--- src/rtl/sccb_cfg_sequencer_if.sv ---
// Bundle between the camera-configuration sequencer and the blocks around it:
// the power-up start pulse, the register-init ROM, the SCCB write master and
// the status outputs.
//
// Signals
//   start        one-cycle pulse that begins a configuration pass
//   rom_addr     ROM address (the ROM registers its output, one cycle latency)
//   rom_data     ROM entry {reg[15:8], data[7:0]}
//   sccb_req     write request to the SCCB master
//   sccb_ready   SCCB master idle and able to accept a request
//   sccb_dev_id  SCCB write device address (constant)
//   sccb_reg     register address of the current write
//   sccb_data    data byte of the current write
//   sccb_done    one-cycle pulse: current write finished, stop condition included
//   cfg_busy     pass in progress
//   cfg_done     sticky: pass ended on the end token
//   cfg_err      sticky: pass ran off the last ROM address without an end token
//   entry_count  SCCB writes completed in the current pass
//
// Modports
//   master  the sequencer side
//   slave   the surroundings (start source, ROM, SCCB master, status consumer)
interface sccb_cfg_sequencer_if;
  logic        start;
  logic [7:0]  rom_addr;
  logic [15:0] rom_data;
  logic        sccb_req;
  logic        sccb_ready;
  logic [7:0]  sccb_dev_id;
  logic [7:0]  sccb_reg;
  logic [7:0]  sccb_data;
  logic        sccb_done;
  logic        cfg_busy;
  logic        cfg_done;
  logic        cfg_err;
  logic [7:0]  entry_count;

  modport master (
    input  start, rom_data, sccb_ready, sccb_done,
    output rom_addr, sccb_req, sccb_dev_id, sccb_reg, sccb_data,
           cfg_busy, cfg_done, cfg_err, entry_count
  );

  modport slave (
    output start, rom_data, sccb_ready, sccb_done,
    input  rom_addr, sccb_req, sccb_dev_id, sccb_reg, sccb_data,
           cfg_busy, cfg_done, cfg_err, entry_count
  );
endinterface

--- src/rtl/sccb_cfg_sequencer.sv ---
// Camera register-init sequencer. It walks the OV7670 init ROM and turns each
// {reg, data} entry into one SCCB write request. It also interprets two
// in-band tokens:
//   16'hFFFF   end of table: the pass finishes with cfg_done set
//   16'hFF_nn  wait nn * DELAY_UNIT clock cycles, then fetch the next entry
// Every completed write is followed by GAP_CYCLES idle cycles. If the pass
// reaches ROM_LAST without an end token, it finishes with cfg_err set.
//
// Ports
//   clk    system clock
//   reset  asynchronous active-low reset
//   bus    sccb_cfg_sequencer_if.master (start, ROM, SCCB handshake, status)
//
// Parameters
//   DEV_ID      SCCB write device address driven on sccb_dev_id
//   DELAY_UNIT  clock cycles per delay-token unit
//   GAP_CYCLES  idle cycles after each completed write (must be >= 1)
//   ROM_LAST    highest ROM address that the pass may read
module sccb_cfg_sequencer #(
  parameter logic [7:0]  DEV_ID     = 8'h42,
  parameter int unsigned DELAY_UNIT = 100_000,
  parameter int unsigned GAP_CYCLES = 16,
  parameter logic [7:0]  ROM_LAST   = 8'd255
) (
  input  logic                       clk,
  input  logic                       reset,
  sccb_cfg_sequencer_if.master       bus
);

  typedef enum logic [2:0] {
    S_IDLE,
    S_FETCH,
    S_DECODE,
    S_REQ,
    S_WAIT_DONE,
    S_DELAY,
    S_GAP,
    S_FINISH
  } state_t;

  localparam logic [31:0] DELAY_UNIT_W = 32'(DELAY_UNIT);
  localparam logic [15:0] GAP_LAST     = 16'(GAP_CYCLES - 1);

  state_t      state_q;
  logic [7:0]  rom_addr_q;
  logic        sccb_req_q;
  logic [7:0]  sccb_reg_q;
  logic [7:0]  sccb_data_q;
  logic        cfg_busy_q;
  logic        cfg_done_q;
  logic        cfg_err_q;
  logic [7:0]  entry_count_q;
  logic [31:0] delay_cnt_q;
  logic [15:0] gap_cnt_q;

  logic [31:0] delay_load_d;
  logic        is_end_d;
  logic        is_delay_d;
  logic        advance_d;

  // The delay length is computed at full 32-bit width so that 255 units of
  // 100_000 cycles do not wrap.
  assign delay_load_d = 32'(bus.rom_data[7:0]) * DELAY_UNIT_W;
  assign is_end_d     = (bus.rom_data == 16'hFFFF);
  assign is_delay_d   = (bus.rom_data[15:8] == 8'hFF);

  // DELAY and GAP both end by moving on to the next ROM entry (or by stopping at
  // ROM_LAST). The step is written once, after the state case.
  assign advance_d = ((state_q == S_DELAY) && (delay_cnt_q == 32'd0)) ||
                     ((state_q == S_GAP)   && (gap_cnt_q == GAP_LAST));

  always_ff @(posedge clk or negedge reset) begin
    if (!reset) begin
      state_q       <= S_IDLE;
      rom_addr_q    <= 8'd0;
      sccb_req_q    <= 1'b0;
      sccb_reg_q    <= 8'd0;
      sccb_data_q   <= 8'd0;
      cfg_busy_q    <= 1'b0;
      cfg_done_q    <= 1'b0;
      cfg_err_q     <= 1'b0;
      entry_count_q <= 8'd0;
      delay_cnt_q   <= 32'd0;
      gap_cnt_q     <= 16'd0;
    end else begin
      case (state_q)
        S_IDLE: begin
          if (bus.start) begin
            rom_addr_q    <= 8'd0;
            entry_count_q <= 8'd0;
            cfg_done_q    <= 1'b0;
            cfg_err_q     <= 1'b0;
            cfg_busy_q    <= 1'b1;
            state_q       <= S_FETCH;
          end
        end

        // The registered ROM output for rom_addr_q is valid in DECODE.
        S_FETCH: state_q <= S_DECODE;

        S_DECODE: begin
          if (is_end_d) begin
            cfg_done_q <= 1'b1;
            state_q    <= S_FINISH;
          end else if (is_delay_d) begin
            delay_cnt_q <= delay_load_d;
            state_q     <= S_DELAY;
          end else begin
            sccb_reg_q  <= bus.rom_data[15:8];
            sccb_data_q <= bus.rom_data[7:0];
            sccb_req_q  <= 1'b1;
            state_q     <= S_REQ;
          end
        end

        // The request stays up, with reg/data frozen, until the master takes it.
        S_REQ: begin
          if (sccb_req_q && bus.sccb_ready) begin
            sccb_req_q <= 1'b0;
            state_q    <= S_WAIT_DONE;
          end
        end

        S_WAIT_DONE: begin
          if (bus.sccb_done) begin
            if (entry_count_q != 8'hFF) begin
              entry_count_q <= entry_count_q + 8'd1;
            end
            gap_cnt_q <= 16'd0;
            state_q   <= S_GAP;
          end
        end

        // A zero-length delay still spends one cycle here.
        S_DELAY: begin
          if (delay_cnt_q != 32'd0) begin
            delay_cnt_q <= delay_cnt_q - 32'd1;
          end
        end

        S_GAP: begin
          if (gap_cnt_q != GAP_LAST) begin
            gap_cnt_q <= gap_cnt_q + 16'd1;
          end
        end

        S_FINISH: begin
          cfg_busy_q <= 1'b0;
          state_q    <= S_IDLE;
        end

        default: state_q <= S_IDLE;
      endcase

      if (advance_d) begin
        if (rom_addr_q == ROM_LAST) begin
          cfg_err_q <= 1'b1;
          state_q   <= S_FINISH;
        end else begin
          rom_addr_q <= rom_addr_q + 8'd1;
          state_q    <= S_FETCH;
        end
      end
    end
  end

  assign bus.rom_addr    = rom_addr_q;
  assign bus.sccb_req    = sccb_req_q;
  assign bus.sccb_dev_id = DEV_ID;
  assign bus.sccb_reg    = sccb_reg_q;
  assign bus.sccb_data   = sccb_data_q;
  assign bus.cfg_busy    = cfg_busy_q;
  assign bus.cfg_done    = cfg_done_q;
  assign bus.cfg_err     = cfg_err_q;
  assign bus.entry_count = entry_count_q;

endmodule

--- src/flat_wrapper.sv ---
// flat-port wrapper written by rule: the top's interface ports become plain ports
module sccb_cfg_sequencer_flat 
#(
  parameter logic [7:0]  DEV_ID     = 8'h42,
  parameter int unsigned DELAY_UNIT = 100_000,
  parameter int unsigned GAP_CYCLES = 16,
  parameter logic [7:0]  ROM_LAST   = 8'd255
)
  (clk, reset, bus_start, bus_rom_data, bus_sccb_ready, bus_sccb_done, bus_rom_addr, bus_sccb_req, bus_sccb_dev_id, bus_sccb_reg, bus_sccb_data, bus_cfg_busy, bus_cfg_done, bus_cfg_err, bus_entry_count);
  sccb_cfg_sequencer_if bus_i ();
  input  logic clk;
  input  logic reset;
  input wire logic [$bits(bus_i.start)-1:0] bus_start;
  input wire logic [$bits(bus_i.rom_data)-1:0] bus_rom_data;
  input wire logic [$bits(bus_i.sccb_ready)-1:0] bus_sccb_ready;
  input wire logic [$bits(bus_i.sccb_done)-1:0] bus_sccb_done;
  output wire logic [$bits(bus_i.rom_addr)-1:0] bus_rom_addr;
  output wire logic [$bits(bus_i.sccb_req)-1:0] bus_sccb_req;
  output wire logic [$bits(bus_i.sccb_dev_id)-1:0] bus_sccb_dev_id;
  output wire logic [$bits(bus_i.sccb_reg)-1:0] bus_sccb_reg;
  output wire logic [$bits(bus_i.sccb_data)-1:0] bus_sccb_data;
  output wire logic [$bits(bus_i.cfg_busy)-1:0] bus_cfg_busy;
  output wire logic [$bits(bus_i.cfg_done)-1:0] bus_cfg_done;
  output wire logic [$bits(bus_i.cfg_err)-1:0] bus_cfg_err;
  output wire logic [$bits(bus_i.entry_count)-1:0] bus_entry_count;
  assign bus_i.start = bus_start;
  assign bus_i.rom_data = bus_rom_data;
  assign bus_i.sccb_ready = bus_sccb_ready;
  assign bus_i.sccb_done = bus_sccb_done;
  assign bus_rom_addr = bus_i.rom_addr;
  assign bus_sccb_req = bus_i.sccb_req;
  assign bus_sccb_dev_id = bus_i.sccb_dev_id;
  assign bus_sccb_reg = bus_i.sccb_reg;
  assign bus_sccb_data = bus_i.sccb_data;
  assign bus_cfg_busy = bus_i.cfg_busy;
  assign bus_cfg_done = bus_i.cfg_done;
  assign bus_cfg_err = bus_i.cfg_err;
  assign bus_entry_count = bus_i.entry_count;
  sccb_cfg_sequencer #(.DEV_ID(DEV_ID), .DELAY_UNIT(DELAY_UNIT), .GAP_CYCLES(GAP_CYCLES), .ROM_LAST(ROM_LAST)) u_core (.clk(clk), .reset(reset), .bus(bus_i));
endmodule
--- config.mk ---
export PLATFORM = ihp-sg13g2
export DESIGN_NAME = sccb_cfg_sequencer_flat
export DESIGN_NICKNAME = d
export VERILOG_FILES = /design/src/rtl/sccb_cfg_sequencer_if.sv /design/src/rtl/sccb_cfg_sequencer.sv /design/src/flat_wrapper.sv
export SDC_FILE = /design/constraint.sdc
export NUM_CORES = 1
export LEC_CHECK = 0
export ABC_AREA = 0
export BUFFER_PORTS_ARGS = -buffer_cell sg13g2_buf_1
export CORE_ASPECT_RATIO = 0.8
export CORE_MARGIN = 24
export CORE_UTILIZATION = 30
export CTS_CLUSTER_SIZE = 6
export DETAILED_ROUTE_END_ITERATION = 10
export PLACE_DENSITY = 0.41
export SYNTH_ARGS = -nofsm -noshare
export SYNTH_HDL_FRONTEND = slang
export SYNTH_SLANG_ARGS = --single-unit
--- constraint.sdc ---
create_clock -name clk -period 3.3 [get_ports clk]
set_input_delay 0.33 -clock clk [delete_from_list [all_inputs] [get_ports clk]]
set_output_delay 0.33 -clock clk [all_outputs]
set_load 0.005 [all_outputs]
==> results by group, run 1 <==
Outcome
  – Status: finished with violations
  – Failing checks: fanout limit

Placed design
  – Placer Congestion: 0.5270
  – Dpl hpwl: 24.08 mm
  – IO Port Bufs: 56
  – DP Area: approximately 13000 sq um

Critical path
  – Worst endpoint data arrival time: 2.49 ns
  – CP Cell Sequence: nor4_1, and4_1, nand3_1, nor4_2, a21o_1, buf_1, buf_1, nor4_1, a21oi_1, nand4_1
  – Worst path max stage delay: 0.29 ns
  – Worst setup path end: u_core.delay_cnt_q[15]$_DFFE_PN0P_
  – Critical-path maximum fanout: 8
  – Critical Path Start Type: register
  – Slowest CP cell: nor4_1
  – CP Capture Type: register
  – Reg-to-reg slack, setup: 0.99 ns
  – Crit path buf inv count: 2
  – Crit. path cell count: 10
  – Reg-to-reg startpoint: u_core.delay_cnt_q[9]$_DFFE_PN0P_
  – Crit path from: u_core.delay_cnt_q[9]$_DFFE_PN0P_
  – Crit-path leading delay family: simple AND/OR/NAND/NOR gates
  – Worst EP required: approximately 3.5 ns
  – CP Class: reg -> reg
  – RR Endpoint: u_core.delay_cnt_q[15]$_DFFE_PN0P_
  – Worst Reg2Reg Path Length in Cells: 10

STA
  – Hold Vio Cnt, Final: 0
  – Fmax achieved: between 400 and 500 MHz
  – Final period util: a little over two thirds
  – Final setup viols: 0
  – Max-fanout violation count: 1
  – RSZ-0062 raised after global routing: no
  – Tmin final: 2.314 ns
  – Clock Skews: 0.01087 ns
  – Slew Viols, Final: 0
  – Worst Max-Slew Pin Slew: 0.4907 ns
  – Slew headroom: between 80% and 90%
  – Fin Setup TNS: 0 ns
  – Fin Hold WS: 0.2053 ns

Job
  – Max-cap violation count: 0

Die
  – Die width: 279.1 um
  – DIE HEIGHT: 232.9 um
  – Die Area: 64990 sq um
  – Tap Count: 0
  – I/O pin total: 65
  – Starting Density: 30.59%
  – Total core area: 41890 sq um
  – Site Rows: 48

Clock tree
  – CTS Buffer Depth: 2
  – CTS tree: built
  – Setup bufs post-CTS: 0
  – Resized cells post-CTS: 0
  – Worst skew pair latency: 0.31 ns
  – Sink Count: 87
  – Hold_buf cts: 0
  – Clock slew at reported path FFs: approximately 0.030 ns
  – Clock Tree Root: buf_8
  – CTS Buf Count: 17
  – # H-tree levels: 4

Route
  – Post-Route WL: about 30 mm
  – Via density: 6.527
  – Drt first-iter violations: 292
  – Router iterations before antenna repair: 5
  – DRC viols: 0
  – Antenna Nets Post-Route: 0
  – Via count: 6860
  – Drt wl/cell: 28.90 um

Yosys
  – Synth Instances: 974
  – Register area share after synthesis: 33.26%
  – Ys Warns: 1
  – Synthesized area: about 13000 sq um
  – #FFs+latches synth: just under 90
  – Cell variety after synth: 37
  – Ys flop type: dfrbpq_1
  – Syn Area/Cell: 13.16 sq um

Global route
  – Vias in the first global route: 7365
  – Initial antenna violation count: 0
  – GRT Total Usage: 6.230%
  – Total gr overflow: 0
  – Pin count of the biggest net entering global routing: 17
  – Global-route wire length before repair: 47.80 mm

Worst hold path
  – Hold crit path type: in -> reg
  – Hold Startpoint: bus_rom_data[15]

Layout
  – Most frequent cells in the layout: buf_1 (147), o21ai_1 (104), dfrbpq_1 (87), a21oi_1 (75), inv_1 (72)
  – Most flops, register: u_core.delay_cnt_q
  – Synth-to-Final Area Change: 7.957%
  – Final #Nets: 1065
  – Share of cells above drive strength 1: 2.759%
  – Largest register FFs: 32
  – Fin area: ~14000 sq um
  – Regs by FF count: u_core.delay_cnt_q: 32 flops, u_core.gap_cnt_q: 16 flops
  – Antenna diode count: 0
  – Commonest non-fill, non-tap cell in the layout: buf_1

Power
  – Pwr/cell area: 321.9 nW/um^2
  – Peak supply drop: roughly 15 mV
  – Leakage power: 1799 nW
  – Tot Pwr: 4.453 mW
[per-layer routing]
layer   track usage [%]  wire length (um)  vias up
Metal3            12.25             16450       80
Metal4          0.02626               531        0
Metal5                0                 0        -
Metal1                -                 -     3575
Metal2            12.60             13400     3205
[how the worst min path moves through the flow]
stage	end	slack (ns)	depth (start not counted)
5_1_grt	u_core.bus.sccb_reg[7]$_DFFE_PN0P_	0.20	3
3_3_place_gp	u_core.delay_cnt_q[31]$_DFFE_PN0P_	0.27	1
6_report	u_core.bus.sccb_reg[7]$_DFFE_PN0P_	0.21	3
3_5_place_dp	u_core.delay_cnt_q[31]$_DFFE_PN0P_	0.27	1
2_1_floorplan	u_core.delay_cnt_q[31]$_DFFE_PN0P_	0.26	1
4_1_cts	u_core.bus.sccb_reg[7]$_DFFE_PN0P_	0.18	3
[cell type report]
type                       count  area, sq um
inverter                      64        350.2
clock buffer                  17        749.3
timing repair buffer         148         1076
sequential                    87         4262
multi-input combinational    718         7290
fill                        2842        28060
clock inverter                 9        48.99
tie                            8        58.06
[Yosys cell counts, types with 3 or more instances]
library cell  count  area, sq um
or2_1            11        99.79
or3_1             6        76.20
nor2_1           71        515.3
inv_1            63        342.9
nand4_1          22        239.5
and2_1           24        217.7
nand2_1          59        428.2
xnor2_1          32        464.5
a22oi_1          48        520.7
and4_1            5        72.58
mux2_1           30        544.3
a221oi_1         16        232.2
nor3_1           38        344.7
a21o_1           29        368.3
a21oi_1          75        680.4
buf_8             4        94.35
nand3_1          44        399.2
nor4_1           12        130.6
xor2_1            9        130.6
or4_1             3        43.55
buf_1            73        529.8
nor2b_1          27        244.9
nand2b_1         27        244.9
nand3b_1          8        101.6
nand2_2           4        43.55
dfrbpq_1         87         4262
o21ai_1         104        943.5
buf_4             7        101.6
and3_1            8        101.6
buf_2            19        172.4
[cell families (layout without fill, tap and decap cells)]
logic type / after synthesis / after routing / share of synthesized area [%]
compound gates: 274 / 274 / 21.65
simple gates: 373 / 373 / 26.34
buf+inv: 167 / 238 / 9.742
other cells: 2 / 8 / 0.1133
flops: 87 / 87 / 33.26
mux: 30 / 30 / 4.248
xor+xnor: 41 / 41 / 4.645
[worst min-delay path, delay by kind of cell]
| family | cells | cell delay [ns] |
|---|---|---|
| compound gates | 1 | 0.05 |
| buf+inv | 2 | 0.09 |
[stage by stage]
| stage | worst slack (ns) | std cells | utilization (%) |
|---|---|---|---|
| 6_report | 0.9856 | 1051 | 33.03 |
| 5_1_grt | 0.7495 | 1051 | 33.03 |
| 4_1_cts | 0.9162 | 1051 | 33.03 |
| 3_5_place_dp | 0.7988 | 1025 | 31.12 |
| 3_3_place_gp | 0.7856 | 1025 | 31.12 |
| 2_1_floorplan | 1.400 | 980 | - |
[where the power goes]
part | internal (mW) | switching (mW) | total [mW]
clock | 0.734 | 0.359 | 1.10
sequential | 1.89 | 0.174 | 2.07
combinational | 0.509 | 0.784 | 1.29
total | 3.13 | 1.32 | 4.45
Note: power is estimated with default switching activity, not from simulation.
==> run 2: changes to the inputs <==
==> constraint.sdc (replaced) <==
create_clock -name clk -period 2.36 [get_ports clk]
set_input_delay 0.236 -clock clk [delete_from_list [all_inputs] [get_ports clk]]
set_output_delay 0.236 -clock clk [all_outputs]
set_load 0.005 [all_outputs]
==> run 2 against run 1 <==
- the flow still finishes with violations (fanout limit)
- clock skew decreased by 0.0039 ns
- clock-buffer cell count unchanged
- clock power increased by 40%
- sequential power increased by 40%
- die area unchanged
- via count increased by 0.80%
- register-to-register slack got worse by 0.65 ns
- worst setup slack got worse by 0.65 ns
- first-iteration DRC count increased by 12%
- largest power group unchanged
==> results by group, run 2 (synthesis gave the netlist of run 1 again) <==
STA
  – Hold Vio Cnt, Final: 0 (unchanged)
  – Fmax achieved: 494.7 MHz (+14%)
  – Slew Viols, Final: 0 (unchanged)
  – Max-fanout violation count: 1 (unchanged)
  – Slew headroom: 86.87% (+6.4 points)
  – Final worst slack: 0.3387 ns (-0.6469 ns)
  – Tmin final: 2.021 ns (-0.2931 ns)
  – Clock Skews: 0.006990 ns (-0.003877 ns)
  – Fin Setup TNS: 0 ns (unchanged)
  – RSZ-0062 raised after global routing: no
  – Fin Hold WS: 0.1084 ns (-0.09694 ns)
  – Worst Max-Slew Pin Slew: 0.3292 ns (-0.1614 ns)
  – Final setup viols: 0 (unchanged)
  – Final period util: 85.65% (+16 points)

Critical path
  – Worst endpoint data arrival time: 2.19 ns (-0.30 ns)
  – RR Endpoint: u_core.delay_cnt_q[15]$_DFFE_PN0P_
  – Critical-path maximum fanout: 8 (unchanged)
  – Reg-to-reg slack, setup: 0.34 ns (-0.65 ns)
  – Reg-to-reg startpoint: u_core.delay_cnt_q[9]$_DFFE_PN0P_
  – CP Class: reg -> reg
  – CP Capture Type: register
  – Worst EP required: 2.53 ns (-0.94 ns)
  – Worst Reg2Reg Path Length in Cells: 9 (-1)
  – Critical Path Start Type: register

Power
  – Peak supply drop: 5.637 mV (-62%)
  – Tot Pwr: 6.280 mW (+41%)
  – Pwr/cell area: 443.2 nW/um^2 (+38%)
  – Leakage power: 1780 nW (-1.1%)

Global route
  – GRT Total Usage: 6.382% (+0.15 points)
  – Total gr overflow: 0 (unchanged)
  – Vias in the first global route: 7351 (-0.19%)
  – Pin count of the biggest net entering global routing: 17 (unchanged)
  – Initial antenna violation count: 0 (unchanged)
  – Global-route wire length before repair: 48.53 mm (+1.5%)

Placed design
  – IO Port Bufs: 56 (unchanged)
  – DP Worst Slack: 0.09594 ns (-0.7029 ns)
  – Placer Congestion: 0.5121 (-2.8%)
  – Placed instance count: 1065 (+3.9%)
  – Dpl hpwl: 24.61 mm (+2.2%)

Layout
  – Final #Nets: 1105 (+3.8%)
  – Synth-to-Final Area Change: 10.58%
  – Post-Layout Cell Count: 1091 (+3.8%)
  – Most flops, register: u_core.delay_cnt_q
  – Largest register FFs: 32 (unchanged)
  – Share of cells above drive strength 1: 4.125% (+1.4 points)
  – Antenna diode count: 0 (unchanged)
  – Commonest non-fill, non-tap cell in the layout: buf_1
  – Regs by FF count: u_core.delay_cnt_q: 32 flops, u_core.gap_cnt_q: 16 flops
  – Most frequent cells in the layout: buf_1 (171), o21ai_1 (104), dfrbpq_1 (87), a21oi_1 (75), inv_1 (72)

Worst hold path
  – WHS Endpoint: u_core.bus.sccb_reg[5]$_DFFE_PN0P_
  – Hold crit path type: in -> reg
  – Hold path depth: 3 (unchanged)
  – Hold Startpoint: bus_rom_data[13]

Outcome
  – Failing checks: fanout limit
  – Status: finished with violations

Route
  – Via count: 6915 (+0.80%)
  – Antenna Nets Post-Route: 0 (unchanged)
  – DRC viols: 0 (unchanged)
  – Router iterations before antenna repair: 4 (-1)
  – Post-Route WL: 30.82 mm (+1.5%)
  – Via density: 6.338 (-2.9%)
  – Drt first-iter violations: 328 (+12%)
  – Drt wl/cell: 28.25 um (-2.3%)

Job
  – Max-cap violation count: 0 (unchanged)

Clock tree
  – Worst skew pair latency: 0.30 ns (about the same)
  – Setup bufs post-CTS: 0 (unchanged)
  – Resized cells post-CTS: 0 (unchanged)
  – Sink Count: 87 (unchanged)
  – CTS Buf Count: 17 (unchanged)
  – # H-tree levels: 4 (unchanged)
  – CTS tree: built
  – Hold_buf cts: 0 (unchanged)
  – Clock Tree Root: buf_8
  – Clock slew at reported path FFs: 0.03 ns (about the same)
  – CTS Buffer Depth: 2 (unchanged)

Die
  – Die Area: 64990 sq um (unchanged)
  – Starting Density: 30.59% (unchanged)
  – Tap Count: 0 (unchanged)
  – DIE HEIGHT: 232.9 um (unchanged)
  – I/O pin total: 65 (unchanged)
  – Site Rows: 48 (unchanged)
  – Die width: 279.1 um (unchanged)
  – Total core area: 41890 sq um (unchanged)
-- run 2: cell types whose count changed in the layout (fill, tap and decap cells not counted), sizes merged --
cell  before  now
buf      165  205
-- run 2: cell type report --
cell class	instances	area, sq um
clock buffer	17	749.3
clock inverter	9	48.99
fill	2832	27720
inverter	64	350.2
multi-input combinational	718	7290
sequential	87	4262
tie	8	58.06
timing repair buffer	188	1412
-- run 2: worst max-delay path by stage --
stage,cells after the start,start,to
floorplan,12,u_core.delay_cnt_q[0]$_DFFE_PN0P_,u_core.delay_cnt_q[23]$_DFFE_PN0P_
global placement,12,bus_rom_data[5],u_core.delay_cnt_q[18]$_DFFE_PN0P_
detailed placement,12,bus_rom_data[5],u_core.delay_cnt_q[18]$_DFFE_PN0P_
CTS,9,u_core.delay_cnt_q[9]$_DFFE_PN0P_,u_core.delay_cnt_q[15]$_DFFE_PN0P_
global route,9,u_core.delay_cnt_q[9]$_DFFE_PN0P_,u_core.delay_cnt_q[15]$_DFFE_PN0P_
finish,9,u_core.delay_cnt_q[9]$_DFFE_PN0P_,u_core.delay_cnt_q[15]$_DFFE_PN0P_
-- run 2: through the flow --
stage / utilization (%) / instance area, sq um
CTS: 33.83 / 14170
detailed placement: 31.92 / 13370
floorplan: - / 12860
finish: 33.83 / 14170
global route: 33.83 / 14170
global placement: 31.92 / 13370
-- run 2: layer usage --
layer	GRT usage [%]	wire [um]
Metal5	0	0
Metal2	12.90	13720
Metal4	0	305
Metal3	12.58	16790
-- run 2: power breakdown --
part,total (mW),switching (mW),internal [mW]
Combinational,1.85,1.11,0.746
Clock,1.54,0.512,1.03
Sequential,2.89,0.242,2.64
Total,6.28,1.86,4.42
-- run 2: worst max-delay path, cell delays in order (launching register included) --
cell,delay (ns)
dfrbpq_1,0.21
nor4_1,0.26
and4_1,0.25
nand3_1,0.14
nor4_2,0.25
a21o_1,0.30
buf_1,0.21
nor4_1,0.08
a21oi_1,0.08
nand4_1,0.11
==> run 3: changes to the inputs <==
--- a/config.mk
+++ b/config.mk
@@ -7,12 +7,14 @@
 export LEC_CHECK = 0
 export ABC_AREA = 0
 export BUFFER_PORTS_ARGS = -buffer_cell sg13g2_buf_1
+export CELL_PAD_IN_SITES_DETAIL_PLACEMENT = 0
+export CELL_PAD_IN_SITES_GLOBAL_PLACEMENT = 1
 export CORE_ASPECT_RATIO = 0.8
 export CORE_MARGIN = 24
 export CORE_UTILIZATION = 30
 export CTS_CLUSTER_SIZE = 6
 export DETAILED_ROUTE_END_ITERATION = 10
-export PLACE_DENSITY = 0.41
+export PLACE_DENSITY = 0.52
 export SYNTH_ARGS = -nofsm -noshare
 export SYNTH_HDL_FRONTEND = slang
 export SYNTH_SLANG_ARGS = --single-unit
==> run 3 against run 2 <==
- the flow still finishes with violations (fanout limit)
- sequential share of layout area rose by 0.15 points
- total power barely moved
- cell count decreased by 0.64%
- global-route usage about the same
- non-clock buffer count fell by 7
- clock-buffer cell count did not move
- clock skew rose by 0.0082 ns
- critical path depth did not move
- largest cell class unchanged
==> results by group, run 3 (synthesis gave the netlist of run 1 again) <==
Power
  – Clock share of power: 24.3% (-0.2 points)
  – Leakage power: 1780 nW (about the same)
  – Peak supply drop: 14.40 mV (+160%)
  – Gate power share: 29.6% (about the same)
  – Sequential fraction of design power: 46.1% (about the same)
  – Pwr/cell area: 445.7 nW/um^2 (+0.56%)
  – Sw frac: 29.72% (+0.065 points)
  – Cell internal pwr: 4.414 mW (about the same)
  – Switching power: 1.867 mW (+0.28%)

STA
  – Final period util: 87.13% (+1.5 points)
  – Slew Viols, Final: 0 (unchanged)
  – Clock Skews: 0.01515 ns (+0.008161 ns)
  – Max-fanout violation count: 1 (unchanged)
  – Slew headroom: 85.63% (-1.2 points)
  – Worst Max-Slew Pin Slew: 0.3602 ns (+0.03095 ns)
  – Tmin final: 2.056 ns (+0.03500 ns)
  – RSZ-0062 raised after global routing: no
  – Fin Setup TNS: 0 ns (unchanged)
  – Hold Vio Cnt, Final: 0 (unchanged)
  – Fmax achieved: 486.3 MHz (-1.7%)
  – Fin Hold WS: 0.1042 ns (-0.004159 ns)
  – Final setup viols: 0 (unchanged)

Placed design
  – Placer Congestion: 0.5149 (+0.55%)
  – Dpl hpwl: 24.98 mm (+1.5%)
  – IO Port Bufs: 56 (unchanged)
  – Placed instance count: 1058 (-0.66%)
  – DP Area: 13300 sq um (-0.53%)

Die
  – Total core area: 41890 sq um (unchanged)
  – Site Rows: 48 (unchanged)
  – DIE HEIGHT: 232.9 um (unchanged)
  – Starting Density: 30.59% (unchanged)
  – Die width: 279.1 um (unchanged)
  – I/O pin total: 65 (unchanged)
  – Die Area: 64990 sq um (unchanged)
  – Tap Count: 0 (unchanged)

Global route
  – Pin count of the biggest net entering global routing: 17 (unchanged)
  – Vias in the first global route: 7515 (+2.2%)
  – Initial antenna violation count: 0 (unchanged)
  – Total gr overflow: 0 (unchanged)
  – GRT Total Usage: 6.388% (about the same)
  – Global-route wire length before repair: 48.95 mm (+0.86%)

Layout
  – Most frequent cells in the layout: buf_1 (169), o21ai_1 (104), dfrbpq_1 (87), a21oi_1 (75), inv_1 (72)
  – Share of cells above drive strength 1: 3.690% (-0.43 points)
  – Largest register FFs: 32 (unchanged)
  – Regs by FF count: u_core.delay_cnt_q: 32 flops, u_core.gap_cnt_q: 16 flops
  – Commonest non-fill, non-tap cell in the layout: buf_1
  – Final core occ: 33.66% (-0.17 points)
  – Fillers: 2871 (+1.4%)
  – Final #Nets: 1098 (-0.63%)
  – Synth-to-Final Area Change: 10.02%
  – Antenna diode count: 0 (unchanged)
  – Most flops, register: u_core.delay_cnt_q
  – Fin area: 14100 sq um (-0.50%)
  – Post-Layout Cell Count: 1084 (-0.64%)

Critical path
  – CP Cell Sequence: nor4_1, and4_1, nand3_1, nor4_2, a21o_1, buf_1, nor4_1, a21oi_1, nand4_1
  – Critical-path maximum fanout: 7 (-1)
  – CP Class: reg -> reg
  – CP Capture Type: register
  – Slowest CP cell: a21o_1
  – Worst path max stage delay: 0.29 ns (about the same)
  – Worst EP required: 2.53 ns (about the same)
  – Critical Path Start Type: register
  – Top cell by count, worst path: nor4_1
  – Worst endpoint data arrival time: 2.22 ns (+0.03 ns)

Clock tree
  – Sink Count: 87 (unchanged)
  – Setup bufs post-CTS: 0 (unchanged)
  – CTS Buffer Depth: 2 (unchanged)
  – Worst skew pair latency: 0.31 ns (about the same)
  – Clock Tree Root: buf_8
  – Clock slew at reported path FFs: 0.03 ns (about the same)
  – Resized cells post-CTS: 0 (unchanged)
  – Hold_buf cts: 0 (unchanged)
  – CTS tree: built
  – CTS Buf Count: 17 (unchanged)
  – # H-tree levels: 4 (unchanged)

Route
  – Drt first-iter violations: 337 (+2.7%)
  – Via density: 6.431 (+1.5%)
  – Post-Route WL: 31.42 mm (+1.9%)
  – Wl on Metal2: 14.10 mm (+2.7%)
  – Metal4 WL post-DR: 239 um (-22%)
  – Wire length on Metal3: 17.07 mm (+1.6%)
  – DRC viols: 0 (unchanged)
  – Top Metal Used: Metal5
  – Router iterations before antenna repair: 4 (unchanged)
  – Via count: 6971 (+0.81%)
  – Antenna Nets Post-Route: 0 (unchanged)
  – Drt wl/cell: 28.98 um (+2.6%)

Outcome
  – Status: finished with violations
  – Failing checks: fanout limit

Worst hold path
  – Hold crit path type: in -> reg

Job
  – Max-cap violation count: 0 (unchanged)
## run 3: power groups by stage
stage	combinational (mW)	clock, mW	sequential, mW
2_1_floorplan	1.42	0	2.81
3_3_place_gp	1.90	0	2.91
3_5_place_dp	1.88	0	2.91
4_1_cts	1.89	1.57	2.90
5_1_grt	2.10	1.64	2.94
6_report	1.86	1.53	2.90
## run 3: cell type report
type                            count  area, sq um  area share, %
Sequential cell                    87         4262          30.23
Clock inverter                      9        48.99         0.3474
Tie cell                            8        58.06         0.4118
Multi-Input combinational cell    718         7290          51.71
Timing Repair Buffer              181         1341          9.510
Inverter                           64        350.2          2.484
Clock buffer                       17        749.3          5.315
## run 3: critical path: cells and delay by family, from the launching register on
| family | cells | cell delay (ns) |
|---|---|---|
| AO/OA/AOI/OAI | 2 | 0.36 |
| buffers and inverters | 1 | 0.21 |
| flip-flops | 1 | 0.21 |
| AND/OR/NAND/NOR | 6 | 1.12 |
## run 3: worst paths after layout
check	start	endpoint	slack, ns	cells after the start
max	u_core.delay_cnt_q[9]$_DFFE_PN0P_	u_core.delay_cnt_q[15]$_DFFE_PN0P_	0.30	9
min	bus_rom_data[15]	u_core.bus.sccb_reg[7]$_DFFE_PN0P_	0.10	3
max reg2reg	u_core.delay_cnt_q[9]$_DFFE_PN0P_	u_core.delay_cnt_q[15]$_DFFE_PN0P_	0.30	9
min reg2reg	u_core.delay_cnt_q[31]$_DFFE_PN0P_	u_core.delay_cnt_q[31]$_DFFE_PN0P_	0.28	1
max in group asynchronous	reset	u_core.delay_cnt_q[6]$_DFFE_PN0P_	1.46	3
min in group asynchronous	reset	u_core.bus.entry_count[7]$_DFFE_PN0P_	0.34	1
## run 3: metrics by stage
step	setup slack, ns	power [mW]
2_1_floorplan	0.5426	4.236
3_3_place_gp	0.09163	4.812
3_5_place_dp	0.1597	4.794
4_1_cts	0.2729	6.359
5_1_grt	0.1200	6.681
6_report	0.3037	6.284
## run 3: metal layers
metal	global-route usage (%)	vias up
Metal5	0	-
Metal1	-	3647
Metal2	12.81	3260
Metal3	12.68	61
Metal4	0	3
